===== src/rtl/caliptra_apb_initiator_if.sv =====
// Command, response and APB signal bundle for caliptra_apb_initiator.
// Latency: none, this file only declares wires.
// Backpressure: cmd_ready/rsp_ready handshakes; pready stretches the APB access phase.
interface caliptra_apb_initiator_if #(
  parameter int ADDR_W = 32,
  parameter int DATA_W = 32,
  parameter int USER_W = 32
);
  // Command channel
  logic              cmd_valid;
  logic              cmd_ready;
  logic              cmd_write;
  logic [ADDR_W-1:0] cmd_addr;
  logic [DATA_W-1:0] cmd_wdata;
  logic [USER_W-1:0] cmd_pauser;
  // Response channel
  logic              rsp_valid;
  logic              rsp_ready;
  logic [DATA_W-1:0] rsp_rdata;
  logic              rsp_err;
  logic              rsp_timeout;
  // APB requester side
  logic              psel;
  logic              penable;
  logic              pwrite;
  logic [ADDR_W-1:0] paddr;
  logic [DATA_W-1:0] pwdata;
  logic [USER_W-1:0] pauser;
  logic [DATA_W-1:0] prdata;
  logic              pready;
  logic              pslverr;

  // master: the initiator block itself
  modport master (
    input  cmd_valid, cmd_write, cmd_addr, cmd_wdata, cmd_pauser,
    output cmd_ready,
    output rsp_valid, rsp_rdata, rsp_err, rsp_timeout,
    input  rsp_ready,
    output psel, penable, pwrite, paddr, pwdata, pauser,
    input  prdata, pready, pslverr
  );

  // slave: the command source, response sink and APB responder around it
  modport slave (
    output cmd_valid, cmd_write, cmd_addr, cmd_wdata, cmd_pauser,
    input  cmd_ready,
    input  rsp_valid, rsp_rdata, rsp_err, rsp_timeout,
    output rsp_ready,
    input  psel, penable, pwrite, paddr, pwdata, pauser,
    output prdata, pready, pslverr
  );
endinterface


===== src/rtl/caliptra_apb_initiator.sv =====
// Hardware APB requester: one single-beat APB transfer per command, response returned on rsp channel.
// Latency: cmd accept at T -> rsp_valid at T+3 with zero wait states (T+1 for a misaligned command).
// Backpressure: cmd_ready low while busy; response held until rsp_ready; optional macro
// CALIPTRA_APB_INIT_TIMEOUT_EN aborts an ACCESS phase after TIMEOUT_CYCLES cycles.
module caliptra_apb_initiator #(
  parameter int ADDR_W         = 32,
  parameter int DATA_W         = 32,
  parameter int USER_W         = 32,
  parameter int TIMEOUT_CYCLES = 256
) (
  input logic                     clk,
  input logic                     rst_b,
  caliptra_apb_initiator_if.master bus
);

  typedef enum logic [1:0] {IDLE, SETUP, ACCESS, RESP} state_t;
  state_t state;

`ifdef CALIPTRA_APB_INIT_TIMEOUT_EN
  localparam int RAW_W = $clog2(TIMEOUT_CYCLES);
  localparam int CNT_W = (RAW_W < 8) ? 8 : ((RAW_W > 32) ? 32 : RAW_W);
  logic [CNT_W-1:0] to_cnt;
  logic             to_hit;
  logic             rsp_timeout_q;

  // Limit is reached on the TIMEOUT_CYCLES-th ACCESS cycle without pready
  assign to_hit          = (to_cnt == CNT_W'(TIMEOUT_CYCLES - 1));
  assign bus.rsp_timeout = rsp_timeout_q;
`else
  assign bus.rsp_timeout = 1'b0;
`endif

  // Single FSM: every output is a register updated on state transitions
  always_ff @(posedge clk or negedge rst_b) begin
    if (!rst_b) begin
      state         <= IDLE;
      bus.cmd_ready <= 1'b0;
      bus.rsp_valid <= 1'b0;
      bus.rsp_rdata <= '0;
      bus.rsp_err   <= 1'b0;
      bus.psel      <= 1'b0;
      bus.penable   <= 1'b0;
      bus.pwrite    <= 1'b0;
      bus.paddr     <= '0;
      bus.pwdata    <= '0;
      bus.pauser    <= '0;
`ifdef CALIPTRA_APB_INIT_TIMEOUT_EN
      to_cnt        <= '0;
      rsp_timeout_q <= 1'b0;
`endif
    end else begin
      case (state)
        IDLE: begin
          // cmd_ready rises one cycle after entering IDLE, giving the 5-cycle issue interval
          bus.cmd_ready <= 1'b1;
          if (bus.cmd_valid && bus.cmd_ready) begin
            bus.cmd_ready <= 1'b0;
            if (bus.cmd_addr[1:0] != 2'b00) begin
              // Misaligned: answer immediately, APB stays untouched
              bus.rsp_valid <= 1'b1;
              bus.rsp_err   <= 1'b1;
              bus.rsp_rdata <= '0;
`ifdef CALIPTRA_APB_INIT_TIMEOUT_EN
              rsp_timeout_q <= 1'b0;
`endif
              state <= RESP;
            end else begin
              bus.psel   <= 1'b1;
              bus.pwrite <= bus.cmd_write;
              bus.paddr  <= bus.cmd_addr;
              bus.pwdata <= bus.cmd_wdata;
              bus.pauser <= bus.cmd_pauser;
              state      <= SETUP;
            end
          end
        end

        SETUP: begin
          // pready is not looked at here; ACCESS always follows
          bus.penable <= 1'b1;
`ifdef CALIPTRA_APB_INIT_TIMEOUT_EN
          to_cnt <= '0;
`endif
          state <= ACCESS;
        end

        ACCESS: begin
          if (bus.pready) begin
            bus.psel      <= 1'b0;
            bus.penable   <= 1'b0;
            bus.rsp_valid <= 1'b1;
            bus.rsp_err   <= bus.pslverr;
            bus.rsp_rdata <= (!bus.pwrite && !bus.pslverr) ? bus.prdata : '0;
`ifdef CALIPTRA_APB_INIT_TIMEOUT_EN
            rsp_timeout_q <= 1'b0;
`endif
            state <= RESP;
          end
`ifdef CALIPTRA_APB_INIT_TIMEOUT_EN
          else if (to_hit) begin
            bus.psel      <= 1'b0;
            bus.penable   <= 1'b0;
            bus.rsp_valid <= 1'b1;
            bus.rsp_err   <= 1'b1;
            bus.rsp_rdata <= '0;
            rsp_timeout_q <= 1'b1;
            state         <= RESP;
          end else begin
            to_cnt <= to_cnt + 1'b1;
          end
`endif
        end

        RESP: begin
          // Response fields are only written on entry, so they stay stable here
          if (bus.rsp_valid && bus.rsp_ready) begin
            bus.rsp_valid <= 1'b0;
            state         <= IDLE;
          end
        end

        default: state <= IDLE;
      endcase
    end
  end

endmodule


===== src/flat_wrapper.sv =====
// flat-port wrapper written by rule: the top's interface ports become plain ports
module caliptra_apb_initiator_flat 
#(
  parameter int ADDR_W         = 32,
  parameter int DATA_W         = 32,
  parameter int USER_W         = 32,
  parameter int TIMEOUT_CYCLES = 256
)
  (clk, rst_b, bus_cmd_valid, bus_cmd_write, bus_cmd_addr, bus_cmd_wdata, bus_cmd_pauser, bus_cmd_ready, bus_rsp_valid, bus_rsp_rdata, bus_rsp_err, bus_rsp_timeout, bus_rsp_ready, bus_psel, bus_penable, bus_pwrite, bus_paddr, bus_pwdata, bus_pauser, bus_prdata, bus_pready, bus_pslverr);
  caliptra_apb_initiator_if #(.ADDR_W(ADDR_W), .DATA_W(DATA_W), .USER_W(USER_W)) bus_i ();
  input logic clk;
  input logic rst_b;
  input wire logic [$bits(bus_i.cmd_valid)-1:0] bus_cmd_valid;
  input wire logic [$bits(bus_i.cmd_write)-1:0] bus_cmd_write;
  input wire logic [$bits(bus_i.cmd_addr)-1:0] bus_cmd_addr;
  input wire logic [$bits(bus_i.cmd_wdata)-1:0] bus_cmd_wdata;
  input wire logic [$bits(bus_i.cmd_pauser)-1:0] bus_cmd_pauser;
  output wire logic [$bits(bus_i.cmd_ready)-1:0] bus_cmd_ready;
  output wire logic [$bits(bus_i.rsp_valid)-1:0] bus_rsp_valid;
  output wire logic [$bits(bus_i.rsp_rdata)-1:0] bus_rsp_rdata;
  output wire logic [$bits(bus_i.rsp_err)-1:0] bus_rsp_err;
  output wire logic [$bits(bus_i.rsp_timeout)-1:0] bus_rsp_timeout;
  input wire logic [$bits(bus_i.rsp_ready)-1:0] bus_rsp_ready;
  output wire logic [$bits(bus_i.psel)-1:0] bus_psel;
  output wire logic [$bits(bus_i.penable)-1:0] bus_penable;
  output wire logic [$bits(bus_i.pwrite)-1:0] bus_pwrite;
  output wire logic [$bits(bus_i.paddr)-1:0] bus_paddr;
  output wire logic [$bits(bus_i.pwdata)-1:0] bus_pwdata;
  output wire logic [$bits(bus_i.pauser)-1:0] bus_pauser;
  input wire logic [$bits(bus_i.prdata)-1:0] bus_prdata;
  input wire logic [$bits(bus_i.pready)-1:0] bus_pready;
  input wire logic [$bits(bus_i.pslverr)-1:0] bus_pslverr;
  assign bus_i.cmd_valid = bus_cmd_valid;
  assign bus_i.cmd_write = bus_cmd_write;
  assign bus_i.cmd_addr = bus_cmd_addr;
  assign bus_i.cmd_wdata = bus_cmd_wdata;
  assign bus_i.cmd_pauser = bus_cmd_pauser;
  assign bus_cmd_ready = bus_i.cmd_ready;
  assign bus_rsp_valid = bus_i.rsp_valid;
  assign bus_rsp_rdata = bus_i.rsp_rdata;
  assign bus_rsp_err = bus_i.rsp_err;
  assign bus_rsp_timeout = bus_i.rsp_timeout;
  assign bus_i.rsp_ready = bus_rsp_ready;
  assign bus_psel = bus_i.psel;
  assign bus_penable = bus_i.penable;
  assign bus_pwrite = bus_i.pwrite;
  assign bus_paddr = bus_i.paddr;
  assign bus_pwdata = bus_i.pwdata;
  assign bus_pauser = bus_i.pauser;
  assign bus_i.prdata = bus_prdata;
  assign bus_i.pready = bus_pready;
  assign bus_i.pslverr = bus_pslverr;
  caliptra_apb_initiator #(.ADDR_W(ADDR_W), .DATA_W(DATA_W), .USER_W(USER_W), .TIMEOUT_CYCLES(TIMEOUT_CYCLES)) u_core (.clk(clk), .rst_b(rst_b), .bus(bus_i));
endmodule

===== config.mk =====
export PLATFORM = ihp-sg13g2
export DESIGN_NAME = caliptra_apb_initiator_flat
export DESIGN_NICKNAME = d
export VERILOG_FILES = /design/src/rtl/caliptra_apb_initiator_if.sv /design/src/rtl/caliptra_apb_initiator.sv /design/src/flat_wrapper.sv
export SDC_FILE = /design/constraint.sdc
export NUM_CORES = 1
export LEC_CHECK = 0
export ABC_AREA = 1
export BUFFER_PORTS_ARGS = -buffer_cell sg13g2_buf_2
export CAP_MARGIN = 15
export CORE_MARGIN = 20
export CORE_UTILIZATION = 49
export CTS_CLUSTER_DIAMETER = 120
export DETAILED_ROUTE_END_ITERATION = 7
export GPL_ROUTABILITY_DRIVEN = 0
export PLACE_DENSITY = 0.91
export SYNTH_ARGS = -nofsm -noshare
export SYNTH_HDL_FRONTEND = slang
export SYNTH_SLANG_ARGS = --single-unit

===== constraint.sdc =====
create_clock -name clk -period 1.3 [get_ports clk]
set_input_delay 0.065 -clock clk [delete_from_list [all_inputs] [get_ports clk]]
set_output_delay 0.065 -clock clk [all_outputs]
set_load 0.01 [all_outputs]

Word-level counts from Yosys, hierarchy flattened
Cells that the tools add are included.

storage, ports and cells
  register bits after elaboration = 136
  word-level logic and storage cells = 59

operators by class
  equal/unequal tests = 8
  reductions and logical operators = 16
  mux-type cells = 23
  bitwise gates (word level) = 1

operators with widths
  cell                  number
  $mux W32              4
  $pmux W32 S2          1
  $mux W1               9
  $mux W2               4
  $pmux W2 S4           1
  $reduce_and A4 Y1     2
  $ne A2 B1 Y1 const B  3
  $pmux W1 S2           3
  $reduce_and A3 Y1     2
  $reduce_bool A2 Y1    3
  $reduce_and A5 Y1     1
  $eq A2 B2 Y1 const B  2
  $ne A2 B2 Y1 const B  2
  $logic_and A1 B1 Y1   3
  $pmux W1 S3           1
  $reduce_bool A3 Y1    1
  $eq A2 B1 Y1 const B  1
  $logic_not A1 Y1      2
  $logic_not A2 Y1      1
  $reduce_and A2 Y1     1
  $not A1 Y1            1

Longest topological paths before layout
Gate-level depths: netlist of run 1.

  depth after elaboration = 5
  gate-level depth with buffers = 10

Least setup slack after synthesis of run 1
Ideal clock, no wire load.

  path type = register to register
  from = register u_core.state[0]
  to = register, netlist name u_core.bus.pauser[21]
  data arrival time = 0.930 ns
  required time = 1.178 ns
  setup slack = 0.248 ns
  setup time = 0.122 ns
  path buffers = 5
  cell stages (with the launch flop) = 10
  cells stage by stage = dfrbpq_1 > buf_8 > nor2_2 > nand2_2 > buf_4 > nor2_2 > buf_8 > buf_16 > buf_16 > mux2_1

on the way
  cells in the longest elaborated chain, start to end = 2

RTL lines
  item                                line                          source
  start, declared                     caliptra_apb_initiator.sv:17  state_t state;
  start signal, assigned              caliptra_apb_initiator.sv:36  state <= IDLE;
  start signal, assigned              caliptra_apb_initiator.sv:66  state <= RESP;
  start signal, assigned              caliptra_apb_initiator.sv:73  state <= SETUP;
  $logic_not A2 Y1                    caliptra_apb_initiator.sv:52  case (state)
  $reduce_and A3 Y1 (no source line)  --

Every way passes these cells.
A chain may end at the register's enable or synchronous reset.

Worst setup path in the final report of run 1
  from = register u_core.state[1]
  to = register, netlist name u_core.bus.paddr[27]

on the way
  cells in the longest elaborated chain, start to end = 2

RTL lines
  item                                line
  $logic_not A2 Y1                    caliptra_apb_initiator.sv:52
  $reduce_and A3 Y1 (no source line)  --

Every way passes these cells.

==> metrics.md, run 1 <==
| Metric | Value |
|---|---|
| H-Tree Depth | 5 |
| Final Hold Viols | 0 |
| Post-route cell area | 0.0167 mm2 |
| Overall routing resource usage | 12.7% |
| 1st-iter DRT viols | ~440 |
| Clock root buffer | buf_8 |
| First-pass GRT wire length | slightly below 50000 um |
| Post-Route WL | 34200 um |
| CP max stage cell | mux2_1 |
| Drt wl/cell | between 30 and 40 um |
| Hold/Removal Path Class | primary input to flip-flop |
| Die area | 0.0348 mm2 |
| Dpl hpwl | 20600 um |
| CP Capture Type | flip-flop |
| Clk pin slew, worst setup/hold paths | 0.03 ns |
| Syn Nets | 605 |
| CTS max path bufs | 3 |
| Reg2Reg Launch Point | u_core.state[1] |
| Max cap viols | 0 |
| Crit path cell chain | nor2_2 > nand2_2 > nor2_2 > buf_8 > buf_8 > buf_1 > mux2_1 |
| Detailed Routing Iterations Pass 1 | 4 |
| RSZ-0062 raised after global routing | true |
| Setup crit start | u_core.state[1] |
| Register bit total from synthesis | 136 |
| Fin crit period | 1.19 ns |
| Max-fanout violation count | 1 |
| Fmax | 840 MHz |
| Worst slew pin tran | 0.255 ns |
| DRT antenna net count | 0 |
| Share of cells above drive strength 1 | 35.8% |
| Die Wd | 187 um |
| Row count | 38 |
| Failing checks | max-fanout violations |
| Comb pwr share | 22.2% |
| Slowest stage delay, CP | 0.22 ns |
| Initial antenna violation count | 0 |
| Total gr overflow | 0 |
| Net Sw Power | 4.28 mW |
| Setup TNS Final | 0 ns |
| Core ar. | between 0.02 and 0.025 mm2 |
| Clock share of power | 30.3% |
| Worst setup margin | around 0.11 ns |
| IO buf count | 268 |
| Final Util | 79.5% |
| Synth cell types | 21 |
| N_diodes | 0 |
| Pwr per Cell Area | ~1100 mW/mm2 |
| # Post-CTS Setup Buffers | 0 |
| Fin crit share | between 90% and 100% |
| DP Area | 0.0131 mm2 |
| Area growth, synth to finish | 58.7% |
| Synth Cell Area | roughly 0.011 mm2 |
| Data required, critical path | 1.54 ns |
| Worst-skew pair later-pin latency | 0.36 ns |
| CP Launch Type | flip-flop |
| Sw Share | 24.3% |
| Skew final | 0.00942 ns |
| Vias in the first global route | roughly 5700 |
| Final count of pins violating max slew | 0 |
| Post-synthesis sequential area ratio | 63.3% |
| CTS buffer count | 49 |
| Total power | 17.6 mW |
| Final nets | 1093 |
| Post-Syn Instances | 470 |
| Min-delay src | bus_pslverr |
| Worst setup path class | flip-flop to flip-flop |
| Finish-stage setup viols | 0 |
| N_taps | 0 |
| Drc violations | 0 |
| Vias | between 5000 and 6000 |
| Sequential fraction of design power | about 48% |
| Pin count of the biggest net entering global routing | 17 |
| Status | finished, violations left |
| Starting Density | 50.1% |
| Rel. slew slack | 89.8% |
| Min Hold Slack | 0.0136 ns |
| Synth warn | 1 |
| Clock sinks | roughly 140 |
| Mean area per synthesized cell | 22.4 um2 |
| Die Ht | around 190 um |
| Leak | between 400 and 500 nW |
| Peak supply drop | 0.0134 V |
| Dpl cells | 778 |
| Max FO, Critical Path | 8 |
| Crit path arrival time | 1.43 ns |
| Ports | 270 |
| Pint | 13.3 mW |
| CTS tree | done |
| Finished Layout Cells | 964 |
| Pre-CTS WS | 0.140 ns |
| Number of vias per cell | 5.89 |
==> path summary, 6_finish.rpt <==
path / to / slack (ns) / cells past startpoint
max: u_core.bus.paddr[27] / 0.11 / 7
min: u_core.bus.rsp_err / 0.01 / 5
max reg2reg: u_core.bus.paddr[27] / 0.11 / 7
min reg2reg: u_core.bus.paddr[0] / 0.28 / 1
max in group asynchronous: u_core.bus.pauser[3] / 0.79 / 3
min in group asynchronous: u_core.bus.pwdata[10] / 0.07 / 2
==> cell usage after synthesis (all sizes together) <==
library cell	n	area [um2]
buf	30	544
nor3	32	290
tielo	1	7.26
nor2	5	47.2
nand2b	1	9.07
nand4	2	21.8
a21oi	2	18.1
o21ai	4	36.3
nand2	83	610
inv	42	230
nor2b	3	27.2
dfrbpq	136	6660
nand3	35	318
mux2	94	1710
==> kinds of logic after synthesis <==
family | count (synthesis) | synth area share [%]
AND/OR/NAND/NOR | 161 | 12.6
multiplexers | 94 | 16.2
other | 1 | 0.0689
flip-flops | 136 | 63.3
buffers and inverters | 72 | 7.36
AO/OA/AOI/OAI | 6 | 0.517
==> sequential cells by signal, indices dropped and copies added (netlist names) <==
name	count
u_core.bus.pwrite	1
u_core.bus.psel	1
u_core.bus.pwdata	32
u_core.bus.penable	1
u_core.bus.rsp_valid	1
u_core.bus.cmd_ready	1
u_core.state	2
u_core.bus.paddr	32
u_core.bus.pauser	32
u_core.bus.rsp_rdata	32
u_core.bus.rsp_err	1
==> metal layers <==
layer | global-route usage (%) | vias to the layer above | wire, um
Metal5 | 0 | - | 0
Metal4 | 1.93 | 0 | 2040
Metal3 | 17.1 | 234 | 13400
Metal2 | 34.1 | 2793 | 18700
Metal1 | - | 2648 | -
==> power groups by stage <==
stage / clock network, mW / registers (mW) / logic, mW
after global placement: 0 / 8.21 / 3.35
after global routing: 5.54 / 8.43 / 4.16
final: 5.32 / 8.36 / 3.90
after detailed placement: 0 / 8.30 / 3.43
after floorplan: 0 / 8.45 / 1.57
after CTS: 5.24 / 8.28 / 3.75
==> final cells by class <==
class,instances,area (um2)
flip-flops and latches,136,6660
repair buffers,467,5180
fillers,665,4320
multi-input cells,261,3080
clock buffers,49,1500
inverters,42,230
clock inverters,8,43.5
tie cells,1,7.26
==> cells in the final DEF, fill, tap and decap left out <==
master | synthesis | routed
nand2_2 | 2 | 2
nand3_1 | 35 | 35
dfrbpq_1 | 136 | 136
inv_1 | 41 | 49
buf_16 | 2 | 16
tielo | 1 | 1
nand4_1 | 2 | 2
nor2b_1 | 3 | 3
o21ai_1 | 4 | 4
dlygate4sd3_1 | 0 | 129
nor2_1 | 2 | 2
nor2_2 | 3 | 3
buf_1 | 9 | 48
nor3_1 | 32 | 32
buf_8 | 13 | 38
nand2_1 | 81 | 81
buf_2 | 1 | 281
mux2_1 | 94 | 94
nand2b_1 | 1 | 1
buf_4 | 5 | 4
inv_2 | 1 | 1
a21oi_1 | 2 | 2
==> critical path, delay by kind of cell, from the launching register on <==
| family | cells | cell delay [ns] |
|---|---|---|
| buffers and inverters | 3 | 0.37 |
| DFF | 1 | 0.21 |
| muxes | 1 | 0.22 |
| and+or+nand+nor | 3 | 0.28 |
==> repair_timing <==
action / in CTS / in global routing
hold buffers: 129 / 0
endpoints found under the hold margin: 129 / 0
setup endpoints to repair: 0 / 5
gates resized for setup: 0 / 3
(Power assumes the default switching activity.)
==> inputs of run 2 (changes only) <==
clock period = 1.1 ns   (was 1.3 ns; I/O delays follow)
==> run 2 against run 1 <==
Net effect:
- the run still ends with max-fanout violations unresolved
- fmax rose by 11%
- worst hold slack gained 0.053 ns
- sequential cell count did not move
- critical endpoint is now u_core.bus.rsp_rdata[25]
==> metrics.md, run 2 (same netlist as run 1, synthesis figures left out) <==
| Metric | Value |
|---|---|
| Status | finished, violations left |
| Failing checks | max-fanout violations |
| H-Tree Depth | 5 (unchanged) |
| Peak supply drop | 0.0151 V (+13%) |
| Net Sw Power | 5.08 mW (+19%) |
| Finished Layout Cells | 976 (+1.2%) |
| Clock sinks | 136 (unchanged) |
| Most common cell after layout, fill and taps aside | buf_2 |
| Die Wd | 187 um (unchanged) |
| Dpl cells | 784 (+0.77%) |
| IO buf count | 268 (unchanged) |
| Sequential fraction of design power | 46.8% (-0.8 points) |
| DP Area | 0.0132 mm2 (+1.3%) |
| Clk pin slew, worst setup/hold paths | 0.02 ns (about the same) |
| Setup TNS Final | 0 ns (unchanged) |
| Clock share of power | 29.7% (-0.6 points) |
| Number of vias per cell | 5.82 (-1.2%) |
| Final Hold Viols | 0 (unchanged) |
| Min-delay src | bus_cmd_valid |
| Vias in the first global route | 5706 (-0.70%) |
| CTS tree | done |
| Max-fanout violation count | 1 (unchanged) |
| Post-route cell area | 0.0170 mm2 (+1.8%) |
| CTS buffer count | 49 (unchanged) |
| Dpl hpwl | 20100 um (-2.6%) |
| Worst setup path class | flip-flop to flip-flop |
| RSZ-0062 raised after global routing | true |
| DRT antenna net count | 0 (unchanged) |
| Share of cells above drive strength 1 | 38.4% (+2.6 points) |
| Pre-CTS WS | -0.0223 ns (-0.162 ns) |
| Drc violations | 0 (unchanged) |
| Reg2Reg Launch Point | u_core.state[0] |
| Leak | 462 nW (-1.5%) |
| Rel. slew slack | 89.9% (+0.11 points) |
| Area growth, synth to finish | 61.6% |
| Min Hold Slack | 0.0671 ns (+0.0535 ns) |
| Hold/Removal Path Class | primary input to flip-flop |
| Core ar. | 0.0210 mm2 (unchanged) |
| Final count of pins violating max slew | 0 (unchanged) |
| Pwr per Cell Area | 1240 mW/mm2 (+18%) |
| First-pass GRT wire length | 48100 um (-0.21%) |
| Worst-skew pair later-pin latency | 0.37 ns (about the same) |
| Die Ht | 187 um (unchanged) |
| Vias | 5676 (+0.018%) |
| Hold depth | 5 (unchanged) |
| Worst setup margin | 0.0291 ns (-0.0803 ns) |
| Max FO, Critical Path | 8 (unchanged) |
| Ports | 270 (unchanged) |
| Fmax | 934 MHz (+11%) |
| Skew final | 0.0141 ns (+0.00466 ns) |
| Comb pwr share | 23.5% (+1.3 points) |
| Worst R2R End | u_core.bus.rsp_rdata[25] |
| R2R cell count | 9 (+2) |
| Crit path arrival time | 1.31 ns (-0.12 ns) |
| CTS max path bufs | 3 (unchanged) |
| Post-Route WL | 34400 um (+0.57%) |
| Initial antenna violation count | 0 (unchanged) |
| Total power | 21.1 mW (+20%) |
| Total gr overflow | 0 (unchanged) |
| Row count | 38 (unchanged) |
| CP Capture Type | flip-flop |
| Fin crit share | 97.4% (+5.8 points) |
| CP Launch Type | flip-flop |
| Pin count of the biggest net entering global routing | 17 (unchanged) |
| Sw Share | 24.1% (-0.23 points) |
| Hold Path Sink | u_core.bus.cmd_ready |
| Clock root buffer | buf_8 |
| Drt wl/cell | 35.2 um (-0.67%) |
| Worst reg-to-reg setup slack | 0.03 ns (-0.08 ns) |
| Detailed Routing Iterations Pass 1 | 4 (unchanged) |
| Die area | 0.0348 mm2 (unchanged) |
| Starting Density | 50.1% (unchanged) |
| Final nets | 1105 (+1.1%) |
| Max cap viols | 0 (unchanged) |
| N_taps | 0 (unchanged) |
| N_diodes | 0 (unchanged) |
| Fin crit period | 1.07 ns (-0.120 ns) |
| Data required, critical path | 1.34 ns (-0.20 ns) |
| Overall routing resource usage | 12.9% (+0.13 points) |
| Worst slew pin tran | 0.252 ns (-0.00287 ns) |
| Finish-stage setup viols | 0 (unchanged) |
| Pint | 16.0 mW (+20%) |
| 1st-iter DRT viols | 497 (+12%) |
| Fill count | 639 (-3.9%) |
| Final Util | 80.9% (+1.4 points) |
| Most frequent cells in the layout | buf_2, dfrbpq_1, dlygate4sd3_1 |
==> run 2: cell count changes in the layout (fill, tap and decap cells not counted) <==
| cell | change |
|---|---|
| nor3_2 | +4 |
| buf_1 | -13 |
| nand2_1 | -2 |
| nor3_1 | -4 |
| dlygate4sd3_1 | +1 |
| buf_2 | +13 |
| buf_8 | +7 |
| buf_4 | +4 |
| nand2_2 | +2 |
==> run 2: worst max-delay path, stage by stage, from the launching register on <==
cell,delay [ns]
dfrbpq_1,0.19
buf_4,0.12
inv_1,0.04
nand3_1,0.06
nand2_2,0.06
nor2_2,0.08
buf_2,0.11
buf_8,0.09
nand3_1,0.12
nand2_1,0.07
==> run 2: worst max path at each step <==
stage	start	end	slack, ns
2_1_floorplan	u_core.state[0]	u_core.bus.pauser[21]	0.05
4_1_cts	u_core.state[1]	u_core.bus.rsp_rdata[0]	0.007
5_1_grt	u_core.state[1]	u_core.bus.rsp_rdata[20]	-0.03
3_5_place_dp	bus_cmd_addr[0]	u_core.bus.rsp_rdata[14]	-0.02
6_report	u_core.state[0]	u_core.bus.rsp_rdata[25]	0.03
3_3_place_gp	bus_cmd_addr[0]	u_core.bus.paddr[10]	0.04
==> run 2: layout make-up <==
cell class                 count  area (um2)  area share [%]
sequential                   136        6660            39.2
timing repair buffer         479        5440            32.0
multi-input combinational    261        3120            18.3
clock buffer                  49        1500            8.84
inverter                      42         230            1.35
clock inverter                 8        43.5           0.256
tie                            1        7.26          0.0427
==> run 2: layer usage <==
layer   track usage [%]  routed length [um]  vias to the layer above  share of wire (%)
Metal1                -                   -                     2676                  -
Metal2             35.0               19100                     2745                 56
Metal3             17.3               13200                      255                 38
Metal4             1.42                2040                        0                5.9
Metal5                0                   0                        -                  0
==> run 2: power by group through the flow <==
stage               Combinational (mW)  Sequential (mW)  Clock, mW
detailed placement                4.31             9.76          0
global route                      5.28             9.97       6.48
global placement                  4.23             9.69          0
finish                            4.95             9.86       6.25
CTS                               4.67             9.75       6.15
floorplan                         1.85             9.99          0
==> run 2: what timing repair did <==
item,4_1_cts,5_1_grt
pin swaps,0,4
hold buffers,130,0
endpoints found under the hold margin,130,0
resized for setup,1,21
setup buffers,0,5
endpoints found under the setup margin,1,50
==> inputs of run 3 (changes only) <==
RECOVER_POWER = 50   (was unset)
==> run 3 against run 2 <==
Net effect:
- register-to-register slack about the same
- design area decreased by 0.83%
- sequential power about the same
- via count decreased by 0.90%
- highest routed layer unchanged
- the flow still finishes with violations (max-fanout violations)
- sequential share of layout area increased by 0.33 points
- clock-buffer cell count unchanged
- critical path type unchanged
- global-route usage unchanged
==> metrics.md, run 3 (same netlist as run 1, synthesis figures left out) <==
| Metric | Value |
|---|---|
| Final nets | 1105 (unchanged) |
| Peak supply drop | 0.0133 V (-12%) |
| Starting Density | 50.1% (unchanged) |
| Row count | 38 (unchanged) |
| Worst R2R End | u_core.bus.rsp_rdata[11] |
| Vias | 5625 (-0.90%) |
| N_taps | 0 (unchanged) |
| Detailed Routing Iterations Pass 1 | 4 (unchanged) |
| Sequential fraction of design power | 47.2% (+0.4 points) |
| Fin crit period | 1.06 ns (-0.00822 ns) |
| Dpl hpwl | 20100 um (unchanged) |
| Pin count of the biggest net entering global routing | 17 (unchanged) |
| Finish-stage setup viols | 0 (unchanged) |
| Number of vias per cell | 5.76 (-0.90%) |
| Worst setup margin | 0.0373 ns (+0.00822 ns) |
| Overall routing resource usage | 12.9% (unchanged) |
| 1st-iter DRT viols | 482 (-3.0%) |
| Area growth, synth to finish | 60.2% |
| Pint | 15.8 mW (-0.86%) |
| Crit path arrival time | 1.30 ns (about the same) |
| Core ar. | 0.0210 mm2 (unchanged) |
| Vias in the first global route | 5706 (unchanged) |
| Fin crit share | 96.6% (-0.75 points) |
| Final count of pins violating max slew | 0 (unchanged) |
| Clock root buffer | buf_8 |
| Die Wd | 187 um (unchanged) |
| Clock share of power | 29.8% (about the same) |
| H-Tree Depth | 5 (unchanged) |
| Max-fanout violation count | 1 (unchanged) |
| DRT antenna net count | 0 (unchanged) |
| Clock sinks | 136 (unchanged) |
| Post-route cell area | 0.0169 mm2 (-0.83%) |
| CP Capture Type | flip-flop |
| Worst-skew pair later-pin latency | 0.37 ns (about the same) |
| Hold/Removal Path Class | primary input to flip-flop |
| RSZ-0062 raised after global routing | true |
| Share of cells above drive strength 1 | 31.3% (-7.2 points) |
| Failing checks | max-fanout violations |
| Clk pin slew, worst setup/hold paths | 0.03 ns (about the same) |
| First-pass GRT wire length | 48100 um (unchanged) |
| Net Sw Power | 5.05 mW (-0.46%) |
| DP Area | 0.0132 mm2 (unchanged) |
| Drt wl/cell | 35.2 um (-0.17%) |
| Setup TNS Final | 0 ns (unchanged) |
| IO buf count | 268 (unchanged) |
| Max cap viols | 0 (unchanged) |
| Rel. slew slack | 89.3% (-0.62 points) |
| Ports | 270 (unchanged) |
| Worst reg-to-reg setup slack | 0.04 ns (about the same) |
| Min Hold Slack | 0.0673 ns (+0.000179 ns) |
| Drc violations | 0 (unchanged) |
| CP Launch Type | flip-flop |
| Sw Share | 24.2% (+0.074 points) |
| Die area | 0.0348 mm2 (unchanged) |
| Skew final | 0.0141 ns (+0.0000160 ns) |
| Worst slew pin tran | 0.268 ns (+0.0155 ns) |
| Die Ht | 187 um (unchanged) |
| CTS buffer count | 49 (unchanged) |
| Most frequent cells in the layout | buf_2, dfrbpq_1, dlygate4sd3_1 |
| Fill count | 687 (+7.5%) |
| CTS tree | done |
| Reg2Reg Launch Point | u_core.state[1] |
| Most common cell after layout, fill and taps aside | buf_2 |
| Min-delay src | bus_cmd_valid |
| Total gr overflow | 0 (unchanged) |
| Initial antenna violation count | 0 (unchanged) |
| Fmax | 941 MHz (+0.77%) |
| Data required, critical path | 1.34 ns (about the same) |
| Final Hold Viols | 0 (unchanged) |
| Hold Path Sink | u_core.bus.cmd_ready |
| R2R cell count | 8 (-1) |
| Post-Route WL | 34300 um (-0.17%) |
| Status | finished, violations left |
| CTS max path bufs | 3 (unchanged) |
| Leak | 460 nW (-0.48%) |
| Setup crit start | u_core.state[1] |
| Pre-CTS WS | -0.0223 ns (unchanged) |
| Hold depth | 5 (unchanged) |
| Comb pwr share | 23.0% (-0.5 points) |
| Pwr per Cell Area | 1240 mW/mm2 (about the same) |
| N_diodes | 0 (unchanged) |
| Worst setup path class | flip-flop to flip-flop |
| Max FO, Critical Path | 7 (-1) |
==> run 3: cell types whose count changed in the layout (fill, tap and decap cells not counted) <==
cell,previous run,this run
buf_1,35,105
buf_8,45,44
buf_2,294,225
==> run 3: worst max-delay path: stages (launching register included) <==
cell,delay (ns)
dfrbpq_1,0.19
buf_2,0.10
inv_1,0.04
nor2_1,0.09
inv_2,0.10
buf_2,0.11
nor3_1,0.11
nand3_1,0.14
nand2_1,0.06
==> run 3: through the flow <==
stage / cells / total power [mW] / utilization (%)
after floorplan: 470 / 11.8 / -
after global placement: 784 / 13.9 / 62.9
after detailed placement: 784 / 14.1 / 62.9
after CTS: 971 / 20.6 / 80.3
after global routing: 976 / 21.6 / 80.2
final: 976 / 20.9 / 80.2
==> run 3: timing repair <==
| item | 4_1_cts | 5_1_grt |
|---|---|---|
| endpoints found under the hold margin | 130 | 0 |
| setup buffers | 0 | 5 |
| hold buffers | 130 | 0 |
| pin swaps | 0 | 4 |
| gates resized for setup | 1 | 21 |
| setup endpoints to repair | 1 | 50 |
==> run 3: routing by layer <==
metal	part of all wire (%)	wire [um]	global-route usage (%)
Metal5	0	0	0
Metal4	5.2	1800	1.42
Metal3	39	13200	17.3
Metal2	56	19300	35.0
==> run 3: power groups by stage <==
stage / sequential, mW / clock [mW] / combinational (mW)
6_report: 9.86 / 6.24 / 4.81
5_1_grt: 9.96 / 6.48 / 5.14
4_1_cts: 9.75 / 6.15 / 4.67
3_5_place_dp: 9.76 / 0 / 4.31
3_3_place_gp: 9.69 / 0 / 4.23
2_1_floorplan: 9.99 / 0 / 1.85
==> run 3: final cells by class <==
cell class | instances | area (um2) | share of cell area, %
flip-flops and latches | 136 | 6660 | 39.5
clock inverters | 8 | 43.5 | 0.258
multi-input cells | 261 | 3120 | 18.5
tie cells | 1 | 7.26 | 0.0430
repair buffers | 479 | 5300 | 31.4
clock buffers | 49 | 1500 | 8.92
inverters | 42 | 230 | 1.37
==> run 3: worst max-delay path by stage <==
stage / to / slack [ns] / depth (start not counted)
finish: u_core.bus.rsp_rdata[11] / 0.04 / 8
global route: u_core.bus.rsp_rdata[20] / -0.03 / 8
CTS: u_core.bus.rsp_rdata[0] / 0.007 / 8
detailed placement: u_core.bus.rsp_rdata[14] / -0.02 / 9
global placement: u_core.bus.paddr[10] / 0.04 / 7
floorplan: u_core.bus.pauser[21] / 0.05 / 9
